$ cat src/rtl/ultra_sonic_pkg.sv
// Shared types and channel-selection helper for the multi-channel ultrasonic ranger.
package ultra_sonic_pkg;

    localparam int unsigned US_MAX_CH      = 16;
    localparam int unsigned US_MAX_CH_W    = 4;
    localparam int unsigned US_MAX_COUNT_W = 32;

    typedef enum logic [2:0] {
        ST_IDLE,
        ST_TRIGGER,
        ST_WAIT_ECHO,
        ST_ON_ECHO,
        ST_REPORT,
        ST_HOLDOFF
    } us_state_t;

    // Fields are sized for the largest legal configuration; the top narrows them.
    typedef struct packed {
        logic [US_MAX_COUNT_W-1:0] count;
        logic [US_MAX_CH_W-1:0]    ch;
        logic                      timeout;
    } us_result_t;

    typedef struct packed {
        logic [US_MAX_CH_W-1:0] ch;
        logic                   wrap;
    } us_next_t;

    // Lowest enabled channel above cur; otherwise the lowest enabled channel with wrap=1.
    function automatic us_next_t next_enabled(input logic [US_MAX_CH-1:0] mask,
                                              input logic [US_MAX_CH_W-1:0] cur);
        us_next_t r;
        logic     found;
        r.ch   = '0;
        r.wrap = 1'b1;
        found  = 1'b0;
        for (int i = US_MAX_CH - 1; i >= 0; i--) begin
            if (mask[i] && (i > int'(cur))) begin
                r.ch  = US_MAX_CH_W'(i);
                found = 1'b1;
            end
        end
        if (!found) begin
            for (int i = US_MAX_CH - 1; i >= 0; i--) begin
                if (mask[i]) begin
                    r.ch = US_MAX_CH_W'(i);
                end
            end
        end
        r.wrap = !found;
        return r;
    endfunction

endpackage

$ cat src/rtl/ultra_sonic_array_echo_sync_edge.sv
// Two-flop synchronizer for one echo line plus rise/fall detection on the synced level.
module echo_sync_edge (
    input  logic clk,
    input  logic rst_n,
    input  logic echo_i,
    output logic rise_o,
    output logic fall_o
);

    logic meta_q;
    logic sync_q;
    logic prev_q;

    always_ff @(posedge clk or negedge rst_n) begin
        if (!rst_n) begin
            meta_q <= 1'b0;
            sync_q <= 1'b0;
            prev_q <= 1'b0;
        end else begin
            meta_q <= echo_i;
            sync_q <= meta_q;
            prev_q <= sync_q;
        end
    end

    assign rise_o = sync_q & ~prev_q;
    assign fall_o = ~sync_q & prev_q;

endmodule

$ cat src/rtl/ultra_sonic_array.sv
// Round-robin sequencer for N_CH ultrasonic rangers sharing one timer; results leave over
// valid/ready: result_* are held stable while result_valid=1 and transfer on result_ready=1.
module ultra_sonic_array
    import ultra_sonic_pkg::*;
#(
    parameter int unsigned N_CH           = 4,
    parameter int unsigned COUNT_WIDTH    = 23,
    parameter int unsigned TRIG_CYCLES    = 500,
    parameter int unsigned TIMEOUT_CYCLES = 1900000,
    parameter int unsigned HOLDOFF_CYCLES = 3000000,
    localparam int unsigned CH_W          = (N_CH > 1) ? $clog2(N_CH) : 1
) (
    input  logic                   clk,
    input  logic                   reset_all,
    input  logic                   start,
    input  logic                   continuous,
    input  logic [N_CH-1:0]        ch_mask,
    input  logic [N_CH-1:0]        echo_in,
    output logic [N_CH-1:0]        trig_out,
    output logic [COUNT_WIDTH-1:0] result_count,
    output logic [CH_W-1:0]        result_ch,
    output logic                   result_timeout,
    output logic                   result_valid,
    input  logic                   result_ready,
    output logic                   active_out,
    output us_state_t              dbg_state_o
);

    if (N_CH < 1 || N_CH > US_MAX_CH) begin : g_bad_n_ch
        $error("ultra_sonic_array: N_CH must be 1..16");
    end
    if (COUNT_WIDTH > US_MAX_COUNT_W) begin : g_bad_count_width
        $error("ultra_sonic_array: COUNT_WIDTH must be <= 32");
    end
    if (64'(TIMEOUT_CYCLES) >= (64'd1 << COUNT_WIDTH) ||
        64'(HOLDOFF_CYCLES) >= (64'd1 << COUNT_WIDTH) ||
        64'(TRIG_CYCLES) >= (64'd1 << COUNT_WIDTH)) begin : g_bad_cycles
        $error("ultra_sonic_array: cycle parameters must fit in COUNT_WIDTH");
    end
    if (TIMEOUT_CYCLES == 0 || HOLDOFF_CYCLES == 0 || TRIG_CYCLES == 0) begin : g_zero_cycles
        $error("ultra_sonic_array: cycle parameters must be non-zero");
    end

    localparam logic [COUNT_WIDTH-1:0] TRIG_LAST    = COUNT_WIDTH'(TRIG_CYCLES - 1);
    localparam logic [COUNT_WIDTH-1:0] TIMEOUT_LAST = COUNT_WIDTH'(TIMEOUT_CYCLES - 1);
    localparam logic [COUNT_WIDTH-1:0] HOLD_LAST    = COUNT_WIDTH'(HOLDOFF_CYCLES - 1);

    us_state_t              state_q, state_d;
    logic [COUNT_WIDTH-1:0] timer_q, timer_d;
    logic [CH_W-1:0]        ch_q, ch_d;
    logic [N_CH-1:0]        mask_q, mask_d;
    logic [N_CH-1:0]        trig_q, trig_d;
    us_result_t             result_q, result_d;

    logic [N_CH-1:0] rise;
    logic [N_CH-1:0] fall;
    logic [N_CH-1:0] ch_sel;
    logic            rise_sel;
    logic            fall_sel;
    us_next_t        nxt;
    us_next_t        first;

    for (genvar g = 0; g < N_CH; g++) begin : g_sync
        echo_sync_edge u_sync (
            .clk    (clk),
            .rst_n  (reset_all),
            .echo_i (echo_in[g]),
            .rise_o (rise[g]),
            .fall_o (fall[g])
        );
    end

    assign ch_sel   = N_CH'(1) << ch_q;
    assign rise_sel = |(rise & ch_sel);
    assign fall_sel = |(fall & ch_sel);
    assign nxt      = next_enabled(US_MAX_CH'(mask_q), US_MAX_CH_W'(ch_q));
    assign first    = next_enabled(US_MAX_CH'(ch_mask), {US_MAX_CH_W{1'b1}});

    always_ff @(posedge clk or negedge reset_all) begin
        if (!reset_all) begin
            state_q  <= ST_IDLE;
            timer_q  <= '0;
            ch_q     <= '0;
            mask_q   <= '0;
            trig_q   <= '0;
            result_q <= '0;
        end else begin
            state_q  <= state_d;
            timer_q  <= timer_d;
            ch_q     <= ch_d;
            mask_q   <= mask_d;
            trig_q   <= trig_d;
            result_q <= result_d;
        end
    end

    always_comb begin
        state_d  = state_q;
        timer_d  = timer_q;
        ch_d     = ch_q;
        mask_d   = mask_q;
        result_d = result_q;
        case (state_q)
            ST_IDLE: begin
                if (start && (|ch_mask)) begin
                    mask_d  = ch_mask;
                    ch_d    = CH_W'(first.ch);
                    timer_d = '0;
                    state_d = ST_TRIGGER;
                end
            end
            ST_TRIGGER: begin
                if (timer_q == TRIG_LAST) begin
                    timer_d = '0;
                    state_d = ST_WAIT_ECHO;
                end else begin
                    timer_d = timer_q + 1'b1;
                end
            end
            ST_WAIT_ECHO: begin
                // The rise cycle is itself an echo-high cycle, so counting starts at 1.
                if (rise_sel) begin
                    timer_d = COUNT_WIDTH'(1);
                    state_d = ST_ON_ECHO;
                end else if (timer_q == TIMEOUT_LAST) begin
                    result_d.count   = '0;
                    result_d.ch      = US_MAX_CH_W'(ch_q);
                    result_d.timeout = 1'b1;
                    state_d          = ST_REPORT;
                end else begin
                    timer_d = timer_q + 1'b1;
                end
            end
            ST_ON_ECHO: begin
                if (fall_sel) begin
                    result_d.count   = US_MAX_COUNT_W'(timer_q);
                    result_d.ch      = US_MAX_CH_W'(ch_q);
                    result_d.timeout = 1'b0;
                    state_d          = ST_REPORT;
                end else if (timer_q == TIMEOUT_LAST) begin
                    result_d.count   = US_MAX_COUNT_W'(TIMEOUT_CYCLES);
                    result_d.ch      = US_MAX_CH_W'(ch_q);
                    result_d.timeout = 1'b1;
                    state_d          = ST_REPORT;
                end else begin
                    timer_d = timer_q + 1'b1;
                end
            end
            ST_REPORT: begin
                if (result_ready) begin
                    timer_d = '0;
                    state_d = (!nxt.wrap || continuous) ? ST_HOLDOFF : ST_IDLE;
                end
            end
            ST_HOLDOFF: begin
                if (timer_q == HOLD_LAST) begin
                    timer_d = '0;
                    if (!nxt.wrap) begin
                        ch_d    = CH_W'(nxt.ch);
                        state_d = ST_TRIGGER;
                    end else begin
                        // Wrapping only happens in continuous mode: pick up the live mask.
                        mask_d = ch_mask;
                        if (|ch_mask) begin
                            ch_d    = CH_W'(first.ch);
                            state_d = ST_TRIGGER;
                        end else begin
                            state_d = ST_IDLE;
                        end
                    end
                end else begin
                    timer_d = timer_q + 1'b1;
                end
            end
            default: state_d = ST_IDLE;
        endcase
        trig_d = (state_d == ST_TRIGGER) ? (N_CH'(1) << ch_d) : '0;
    end

    assign trig_out       = trig_q;
    assign result_count   = COUNT_WIDTH'(result_q.count);
    assign result_ch      = CH_W'(result_q.ch);
    assign result_timeout = result_q.timeout;
    assign result_valid   = (state_q == ST_REPORT);
    assign active_out     = (state_q != ST_IDLE);
    assign dbg_state_o    = state_q;

endmodule

$ cat config.mk
export PLATFORM = asap7
export DESIGN_NAME = ultra_sonic_array
export DESIGN_NICKNAME = d
export VERILOG_FILES = /design/src/rtl/ultra_sonic_pkg.sv /design/src/rtl/ultra_sonic_array_echo_sync_edge.sv /design/src/rtl/ultra_sonic_array.sv
export SDC_FILE = /design/constraint.sdc
export NUM_CORES = 1
export LEC_CHECK = 0
export BUFFER_PORTS_ARGS = -buffer_cell BUFx2_ASAP7_75t_R
export CAP_MARGIN = 20
export CORE_ASPECT_RATIO = 1.1
export CORE_MARGIN = 0.5
export CORE_UTILIZATION = 45
export CORNER = BC
export DETAILED_ROUTE_END_ITERATION = 12
export GPL_TIMING_DRIVEN = 0
export PLACE_DENSITY_LB_ADDON = 0.3
export SLEW_MARGIN = 30
export SYNTH_ARGS = -nofsm -noshare
export SYNTH_HDL_FRONTEND = slang
export SYNTH_SLANG_ARGS = --single-unit
$ cat constraint.sdc
# times in ps, capacitances in fF
create_clock -name clk -period 290 [get_ports clk]
set_input_delay 0 -clock clk [delete_from_list [all_inputs] [get_ports clk]]
set_output_delay 0 -clock clk [all_outputs]
set_load 2 [all_outputs]
==> results of run 1 <==
-- report_power, final --
part / switching (mW) / internal, mW
clock network: 0.136 / 0.146
logic: 0.271 / 0.206
registers: 0.0269 / 0.301
-- cells by family after synthesis --
| family | count (synthesis) | synth area share (%) |
|---|---|---|
| xor+xnor | 7 | 1.93 |
| buf+inv | 86 | 7.70 |
| compound gates | 107 | 20.3 |
| flops | 73 | 47.6 |
| simple gates | 133 | 22.4 |
| other cells | 1 | 0.0752 |
-- sequential cells by signal, indices dropped and copies added, names as in the netlist --
| register | flops |
|---|---|
| ch_q | 2 |
| dbg_state_o | 3 |
| g_sync.u_sync.meta_q | 4 |
| g_sync.u_sync.prev_q | 4 |
| g_sync.u_sync.sync_q | 4 |
| mask_q | 3 |
| result_ch | 2 |
| result_count | 23 |
| result_timeout | 1 |
| timer_q | 23 |
| trig_out | 4 |
-- synthesized netlist by cell type (all sizes together) --
master	n	area share [%]
NAND2	24	3.7
AND4	8	1.4
OR4	19	3.4
AO22	5	1.1
AO221	2	0.50
NOR2	12	1.8
OA21	26	4.6
OR2	14	2.3
AOI211	1	0.30
TIEHI	1	0.075
OR5	9	1.8
AND5	1	0.20
OA211	8	1.6
OA33	1	0.25
XOR2	3	0.83
AO21	32	4.8
NOR3	3	0.83
AND3	14	2.1
INV	70	5.3
OR3	14	2.2
OA31	2	0.75
AOI22	1	0.25
AO32	7	1.4
OAI21	8	1.6
AND2	12	1.8
OAI22	7	1.8
XNOR2	4	1.1
AOI21	7	1.4
DFFASRHQN	73	48
BUF	16	2.4
NAND3	3	0.83
-- critical path: stages (launching register included) --
cell and delay, ps:
DFFASRHQNx1 59, OR4x1 43, OR2x2 24, OR4x1 34, OA211x2 37, NOR2x1 16
BUFx4f 23, BUFx6f 20, OA21x2 17
-- stage by stage --
stage	cell area, µm²	instances	power, mW
3_5_place_dp	67.9	616	0.789
4_1_cts	72.9	671	1.08
2_1_floorplan	61.3	479	0.713
5_1_grt	73.9	682	1.12
6_report	73.9	682	1.09
3_3_place_gp	67.3	614	0.782
-- final cells by class --
type                       instances  area share [%]
tap                               88            3.47
sequential                        73            37.5
clock buffer                      13            2.21
timing repair buffer              99            10.8
clock inverter                     3           0.336
multi-input combinational        247            35.2
buffer                            16            1.99
inverter                          70            4.20
tie                               73            4.32
-- worst paths after layout --
kind	startpoint	end	slack [ps]
setup / recovery	timer_q[11]	result_count[14]	0.9
hold / removal	ch_mask[0]	ch_q[1]	2
setup reg to reg	timer_q[11]	result_count[14]	0.9
hold reg to reg	g_sync[3].u_sync.meta_q	g_sync[3].u_sync.sync_q	29
max in group asynchronous	reset_all	g_sync[3].u_sync.meta_q	229
min in group asynchronous	reset_all	result_count[6]	2
-- metal layers --
metal	wire length, µm	share of wire, %	up-vias	track usage (%)
M1	-	-	1698	-
M2	421	36	2530	22.8
M3	608	52	282	20.1
M4	106	9.1	45	1.95
M5	29	2.5	0	2.66
M6	0	0	0	0
M7	0	0	-	0
-- timing repair --
action,CTS,global route
setup buffers,5,11
hold buffers,34,0
resized for setup,3,1
hold endpoints to repair,82,0
setup endpoints to repair,10,10
pin swaps,3,2
==> metrics, run 1 <==
Hold Fails Final Rpt 0; Die Wd 11.8 µm; Routed wire per std cell 1.71 µm; Layout Nets 602; clock buffer depth 2; GRT overflow 0; largest net degree at the start of global routing 31; pre-CTS setup slack -4.62 ps; Syn Std Cell Area 58.2 µm²; crit path DAT 323 ps; Slew HR 80.1%; CTS tree done; row cnt 44; Yosys warnings 1; Fillers 659; Port-buffer cells 47; Peak VDD IR 5.28 mV; DR pass1 iterations 4; cts bufs inserted 9; status finished, final reports clean; Leak Pwr 39.4 nW; clk slew on worst S/H paths 17 ps; Root Driver BUFx4; Die Height 12.9 µm; PD cells 14700 nW/µm²; Slew @ Worst Pin 63.5 ps; post-DR vias/cell 6.68; final setup fails 0; Fin Clk Skew 3.81 ps; gr usage total 9.73%; Initial Util 45.6%; die area 153 µm²; max_cap viols 0; DP HPWL 865 µm; 1st-iter DRT viols 67; clock tree sinks 73; most common cell after layout, fill and taps aside BUFx2; WS Path Type reg -> reg; area taken by flip-flops and latches 27.7 µm²; R2R depth 8; Period minus WS final 289 ps; Seq/Total Area, Yosys 47.6%; CP startpoint kind flip-flop; GPL Wtd Cong 0.586; Yosys reg bits 73; Final Util 57.9%; Critical Path Sink Type flip-flop; Mean Syn Cell Area 0.143 µm²; Hold Path Depth 5; area of the multi-input gates 26.0 µm²; antenna cells 0; area delta synth->final 27.0%; Via Count 4555; largest fanout on the critical path 10; post-route setup slack 0.868 ps; unique cell type count in the Yosys netlist 39; worst skew pair latency 48 ps; Hold Crit Class in -> reg; Synth Instances 407; achievable frequency 3460 MHz; post-route setup TNS 0 ps; commonest cells after routing, fill and taps aside BUFx2, DFFASRHQNx1, TIEHIx1; core area 128 µm²; DRC Markers 0; final hold slack 2.34 ps; Final period util 99.7%; share of cells above drive strength 1 35.5%; max-slew violations 0; Detail Route Antenna Nets 0; worst endpoint required time 324 ps; H-tree levels 3; final WL 1.17 mm; global-route wire length before repair 1.90 mm; vias in the first global route 4110; num ports 48
(Power assumes the default switching activity.)
==> run 2, diff against run 1 <==
--- a/config.mk
+++ b/config.mk
@@ -5,13 +5,13 @@
 export SDC_FILE = /design/constraint.sdc
 export NUM_CORES = 1
 export LEC_CHECK = 0
-export BUFFER_PORTS_ARGS = -buffer_cell BUFx2_ASAP7_75t_R
 export CAP_MARGIN = 20
 export CORE_ASPECT_RATIO = 1.1
 export CORE_MARGIN = 0.5
 export CORE_UTILIZATION = 45
 export CORNER = BC
 export DETAILED_ROUTE_END_ITERATION = 12
+export DONT_BUFFER_PORTS = 1
 export GPL_TIMING_DRIVEN = 0
 export PLACE_DENSITY_LB_ADDON = 0.3
 export SLEW_MARGIN = 30
==> run 2 against run 1 <==
Power rose by 0.46%. Core utilization fell by 1.8 points. Critical path depth unchanged. Critical path type unchanged. Final cell count shrank 4.4%. Largest cell class unchanged. Cell area is 3.1% lower.
==> metrics, run 2 (synthesized netlist as in run 1, its figures left out) <==
M3 Wirelength 606 µm; Final period util 98.2%; max-slew violations 0; Fillers 647; clock tree sinks 73; largest net degree at the start of global routing 74; die area 153 µm²; status finished, final reports clean; Period minus WS final 285 ps; largest fanout on the critical path 10; area delta synth->final 23.1%; vias in the first global route 3908; Die Wd 11.8 µm; Layout Nets 572; share of cells above drive strength 1 32.1%; overall power 1.09 mW; Detail Route Antenna Nets 0; M4 WL 98 µm; most used cell, CP OR4x1; Port-buffer cells 0; CP startpoint kind flip-flop; final WL 1.18 mm; worst endpoint required time 325 ps; crit-path max cell delay 56 ps; Via Count 4386; post-DR vias/cell 6.73; global-route wire length before repair 1.85 mm; DP HPWL 823 µm; crit path DAT 320 ps; non-filler instance count after layout 652; achievable frequency 3510 MHz; Die Height 12.9 µm; Peak VDD IR 5.99 mV; antenna cells 0; Leak Pwr 37.0 nW; Hold Fails Final Rpt 0; DRC Markers 0; Slew HR 79.6%; cts bufs inserted 9; final setup fails 0; commonest cells after routing, fill and taps aside DFFASRHQNx1, TIEHIx1, INVx1; max_cap viols 0; GRT overflow 0; worst skew pair latency 48 ps; num ports 48; clk slew on worst S/H paths 18 ps; placed cell area 63.9 µm²; Inst Count DP 567; Slew @ Worst Pin 65.2 ps; DR pass1 iterations 4; WS Path Type reg -> reg; CTS tree done; crit-path cells OR4x1 -> OR2x2 -> OR4x1 -> OA211x2 -> NOR2x1 -> BUFx4f -> BUFx6f -> OA21x2; Initial Util 45.6%; GPL Wtd Cong 0.587; Root Driver BUFx4; core area 128 µm²; gr usage total 9.57%; cell area after layout 71.6 µm²; buffer and inverter count on the worst path 2; final hold slack 1.93 ps; row cnt 44; Critical Path Sink Type flip-flop; clock buffer depth 2; Fin Clk Skew 3.02 ps; PD cells 15300 nW/µm²; Routed wire per std cell 1.80 µm; critical-path cell with the highest stage delay DFFASRHQNx1; Hold Crit Class in -> reg; cell family with most CP delay simple AND/OR/NAND/NOR gates; worst-case register-to-register setup slack 5 ps; M2 wire length 428 µm; H-tree levels 3; 1st-iter DRT viols 78
[run 2: timing repair]
| action | CTS | global route |
|---|---|---|
| hold buffers | 45 | 5 |
| hold endpoints to repair | 88 | 31 |
| pin swaps | 3 | 4 |
| gates cloned | 0 | 0 |
| setup endpoints to repair | 11 | 7 |
| setup buffers | 9 | 8 |
| gates resized for setup | 2 | 2 |
[run 2: layout make-up]
type / instances / area, µm² / share of cell area [%]
Tap cell: 88 / 2.57 / 3.59
Sequential cell: 73 / 27.7 / 38.7
Clock buffer: 11 / 1.39 / 1.94
Inverter: 70 / 3.11 / 4.34
Clock inverter: 5 / 0.437 / 0.611
Timing Repair Buffer: 69 / 5.77 / 8.07
Multi-Input combinational cell: 247 / 26.0 / 36.3
Buffer: 16 / 1.47 / 2.06
Tie cell: 73 / 3.19 / 4.46
[run 2: layer usage]
layer	vias up	track usage [%]	part of all wire (%)
M1	1638	-	-
M2	2441	21.6	36
M3	247	19.5	52
M4	60	2.67	8.3
M5	0	2.94	3.7
M6	0	0	0
M7	-	0	0
[run 2: path summary, 6_finish.rpt]
check / startpoint / end / cells past startpoint
worst min register to register: g_sync[0].u_sync.meta_q / g_sync[0].u_sync.sync_q / 1
worst max register to register: timer_q[12] / result_count[14] / 8
worst max-delay path: timer_q[12] / result_count[14] / 8
worst min-delay path: start / timer_q[19] / 4
min in group asynchronous: reset_all / result_count[3] / 5
max in group asynchronous: reset_all / g_sync[1].u_sync.prev_q / 7
[run 2: report_power, final]
part           leakage (nW)  switching, mW  internal [mW]
Clock                  1.47          0.145          0.132
Combinational          27.9          0.272          0.216
Sequential             7.68         0.0275          0.300
Total                  37.0          0.444          0.647
[run 2: metrics by stage]
stage	setup slack [ps]	TNS, ps	util (%)
after floorplan	12.4	0	-
final	5.22	0	56.1
after detailed placement	-5.14	-30.4	50.0
after global placement	-3.16	-19.7	50.0
after global routing	-0.604	-0.959	56.1
after CTS	1.70	0	54.7
[run 2: worst min-delay path, cell delays in order]
cell and delay, ps:
AND2x2 14, OAI22x1 11, AOI21x1 17, AO22x1 20
==> run 3, diff against run 2 <==
--- a/config.mk
+++ b/config.mk
@@ -5,7 +5,6 @@
 export SDC_FILE = /design/constraint.sdc
 export NUM_CORES = 1
 export LEC_CHECK = 0
-export CAP_MARGIN = 20
 export CORE_ASPECT_RATIO = 1.1
 export CORE_MARGIN = 0.5
 export CORE_UTILIZATION = 45
@@ -13,7 +12,7 @@
 export DETAILED_ROUTE_END_ITERATION = 12
 export DONT_BUFFER_PORTS = 1
 export GPL_TIMING_DRIVEN = 0
-export PLACE_DENSITY_LB_ADDON = 0.3
+export PLACE_DENSITY = 0.73
 export SLEW_MARGIN = 30
 export SYNTH_ARGS = -nofsm -noshare
 export SYNTH_HDL_FRONTEND = slang
==> run 3 against run 2 <==
Largest power group unchanged. Power down 4.4%. First-iteration DRC count increased by 35%. Critical path type unchanged. Sequential share of layout area up 0.35 points. Setup slack better by 0.24 ps.
==> metrics, run 3 (synthesized netlist as in run 1, its figures left out) <==
Fin Clk Skew 3.42 ps; buffer and inverter count on the worst path 2; PD cells 14700 nW/µm²; Fillers 662; worst-case register-to-register setup slack 5 ps; HP Start start; max-slew violations 0; largest net degree at the start of global routing 74; crit-path cells BUFx6f -> OR4x2 -> OR3x2 -> OR4x1 -> BUFx6f -> OR4x1 -> OA211x2 -> OR4x2 -> NOR2x1; Reg2Reg Launch Point timer_q[0]; clock buffer depth 2; M4 WL 105 µm; Hold Crit Class in -> reg; Leak Pwr 36.5 nW; cell family with most CP delay simple AND/OR/NAND/NOR gates; status finished, final reports clean; share of cells above drive strength 1 31.9%; reg2reg end trig_out[2]; R2R depth 9; area of the multi-input gates 26.0 µm²; clk slew on worst S/H paths 20 ps; worst endpoint required time 323 ps; Layout Nets 570; vias in the first global route 4005; Critical Path Sink Type flip-flop; critical-path cell with the highest stage delay DFFASRHQNx1; RSZ-0062 raised after global routing false; worst skew pair latency 48 ps; Period minus WS final 285 ps; CP startpoint kind flip-flop; achievable frequency 3510 MHz; largest fanout on the critical path 7; post-DR vias/cell 6.81; antenna cells 0; area taken by flip-flops and latches 27.7 µm²; crit-path max cell delay 44 ps; DP HPWL 822 µm; overall power 1.04 mW; Root Driver BUFx4; GPL Wtd Cong 0.615; gr usage total 9.48%; M2 wire length 392 µm; Initial Util 45.6%; area delta synth->final 22.0%; final WL 1.15 mm; Final period util 98.1%; H-tree levels 3; Slew @ Worst Pin 131 ps; crit path DAT 318 ps; core area 128 µm²; final setup fails 0; DR pass1 iterations 4; global-route wire length before repair 1.85 mm; num ports 48; Port-buffer cells 0; Hold Path Depth 5; Hold Fails Final Rpt 0; commonest cells after routing, fill and taps aside DFFASRHQNx1, TIEHIx1, INVx1; Via Count 4425; 1st-iter DRT viols 105; Hold Path Sink ch_q[1]; Routed wire per std cell 1.77 µm; row cnt 44; Slew HR 59.0%; Peak VDD IR 5.93 mV; max_cap viols 0; Die Height 12.9 µm; M3 Wirelength 615 µm; GRT overflow 0; DRC Markers 0; Die Wd 11.8 µm; die area 153 µm²; Detail Route Antenna Nets 0; clock tree sinks 73; cts bufs inserted 9; WS Path Type reg -> reg; final hold slack 1.46 ps; CTS tree done
==> run 3: changes by cell type in the layout (fill, tap and decap cells not counted), sizes merged <==
cell and delta:
CKINVDC +1, INV +1, BUF -4
==> run 3: what timing repair did <==
action                                 4_1_cts  5_1_grt
setup buffers                                5       14
setup endpoints to repair                   10        7
cloned                                       0        0
pin swaps                                    3        4
resized for setup                            3        1
hold buffers                                44        4
endpoints found under the hold margin       88       73
==> run 3: area by class of cell <==
cell class | instances | share of cell area (%)
Timing Repair Buffer | 67 | 7.30
Tap cell | 88 | 3.62
Clock inverter | 7 | 1.21
Clock buffer | 9 | 1.29
Inverter | 70 | 4.38
Tie cell | 73 | 4.50
Buffer | 16 | 2.08
Multi-Input combinational cell | 247 | 36.6
Sequential cell | 73 | 39.0
==> run 3: layer usage <==
layer	share of wire, %	GRT usage, %
M7	0	0
M6	0	0
M5	3.3	2.77
M4	9.1	1.71
M3	53	20.4
M2	34	21.1
==> run 3: how the worst max path moves through the flow <==
stage / slack (ps) / end / depth (start not counted) / from
global placement: -3 / result_count[18] / 8 / timer_q[1]
global route: 1 / trig_out[3] / 11 / timer_q[0]
detailed placement: -4 / result_count[18] / 8 / timer_q[3]
floorplan: 12 / trig_out[2] / 8 / timer_q[1]
finish: 5 / trig_out[2] / 9 / timer_q[0]
CTS: 3 / trig_out[2] / 9 / timer_q[0]
==> run 3: power breakdown <==
part	leakage (nW)	internal, mW	switching, mW
clock network	1.18	0.0916	0.152
registers	7.68	0.300	0.0274
logic	27.6	0.204	0.270
==> run 3: worst min-delay path: stages <==
cell and delay (ps):
AND2x2 15, NAND2x1 13, OAI21x1 7, OA211x2 21
INVx1 6
==> run 3: metrics by stage <==
| stage | area, µm² | utilization (%) | cells | setup TNS, ps | setup WS, ps |
|---|---|---|---|---|---|
| 2_1_floorplan | 61.3 | - | 479 | 0 | 12.4 |
| 3_3_place_gp | 63.9 | 50.0 | 567 | -16.2 | -2.94 |
| 3_5_place_dp | 63.9 | 50.0 | 567 | -19.4 | -3.53 |
| 4_1_cts | 69.4 | 54.4 | 632 | 0 | 2.53 |
| 5_1_grt | 70.9 | 55.6 | 650 | 0 | 1.20 |
| 6_report | 70.9 | 55.6 | 650 | 0 | 5.45 |
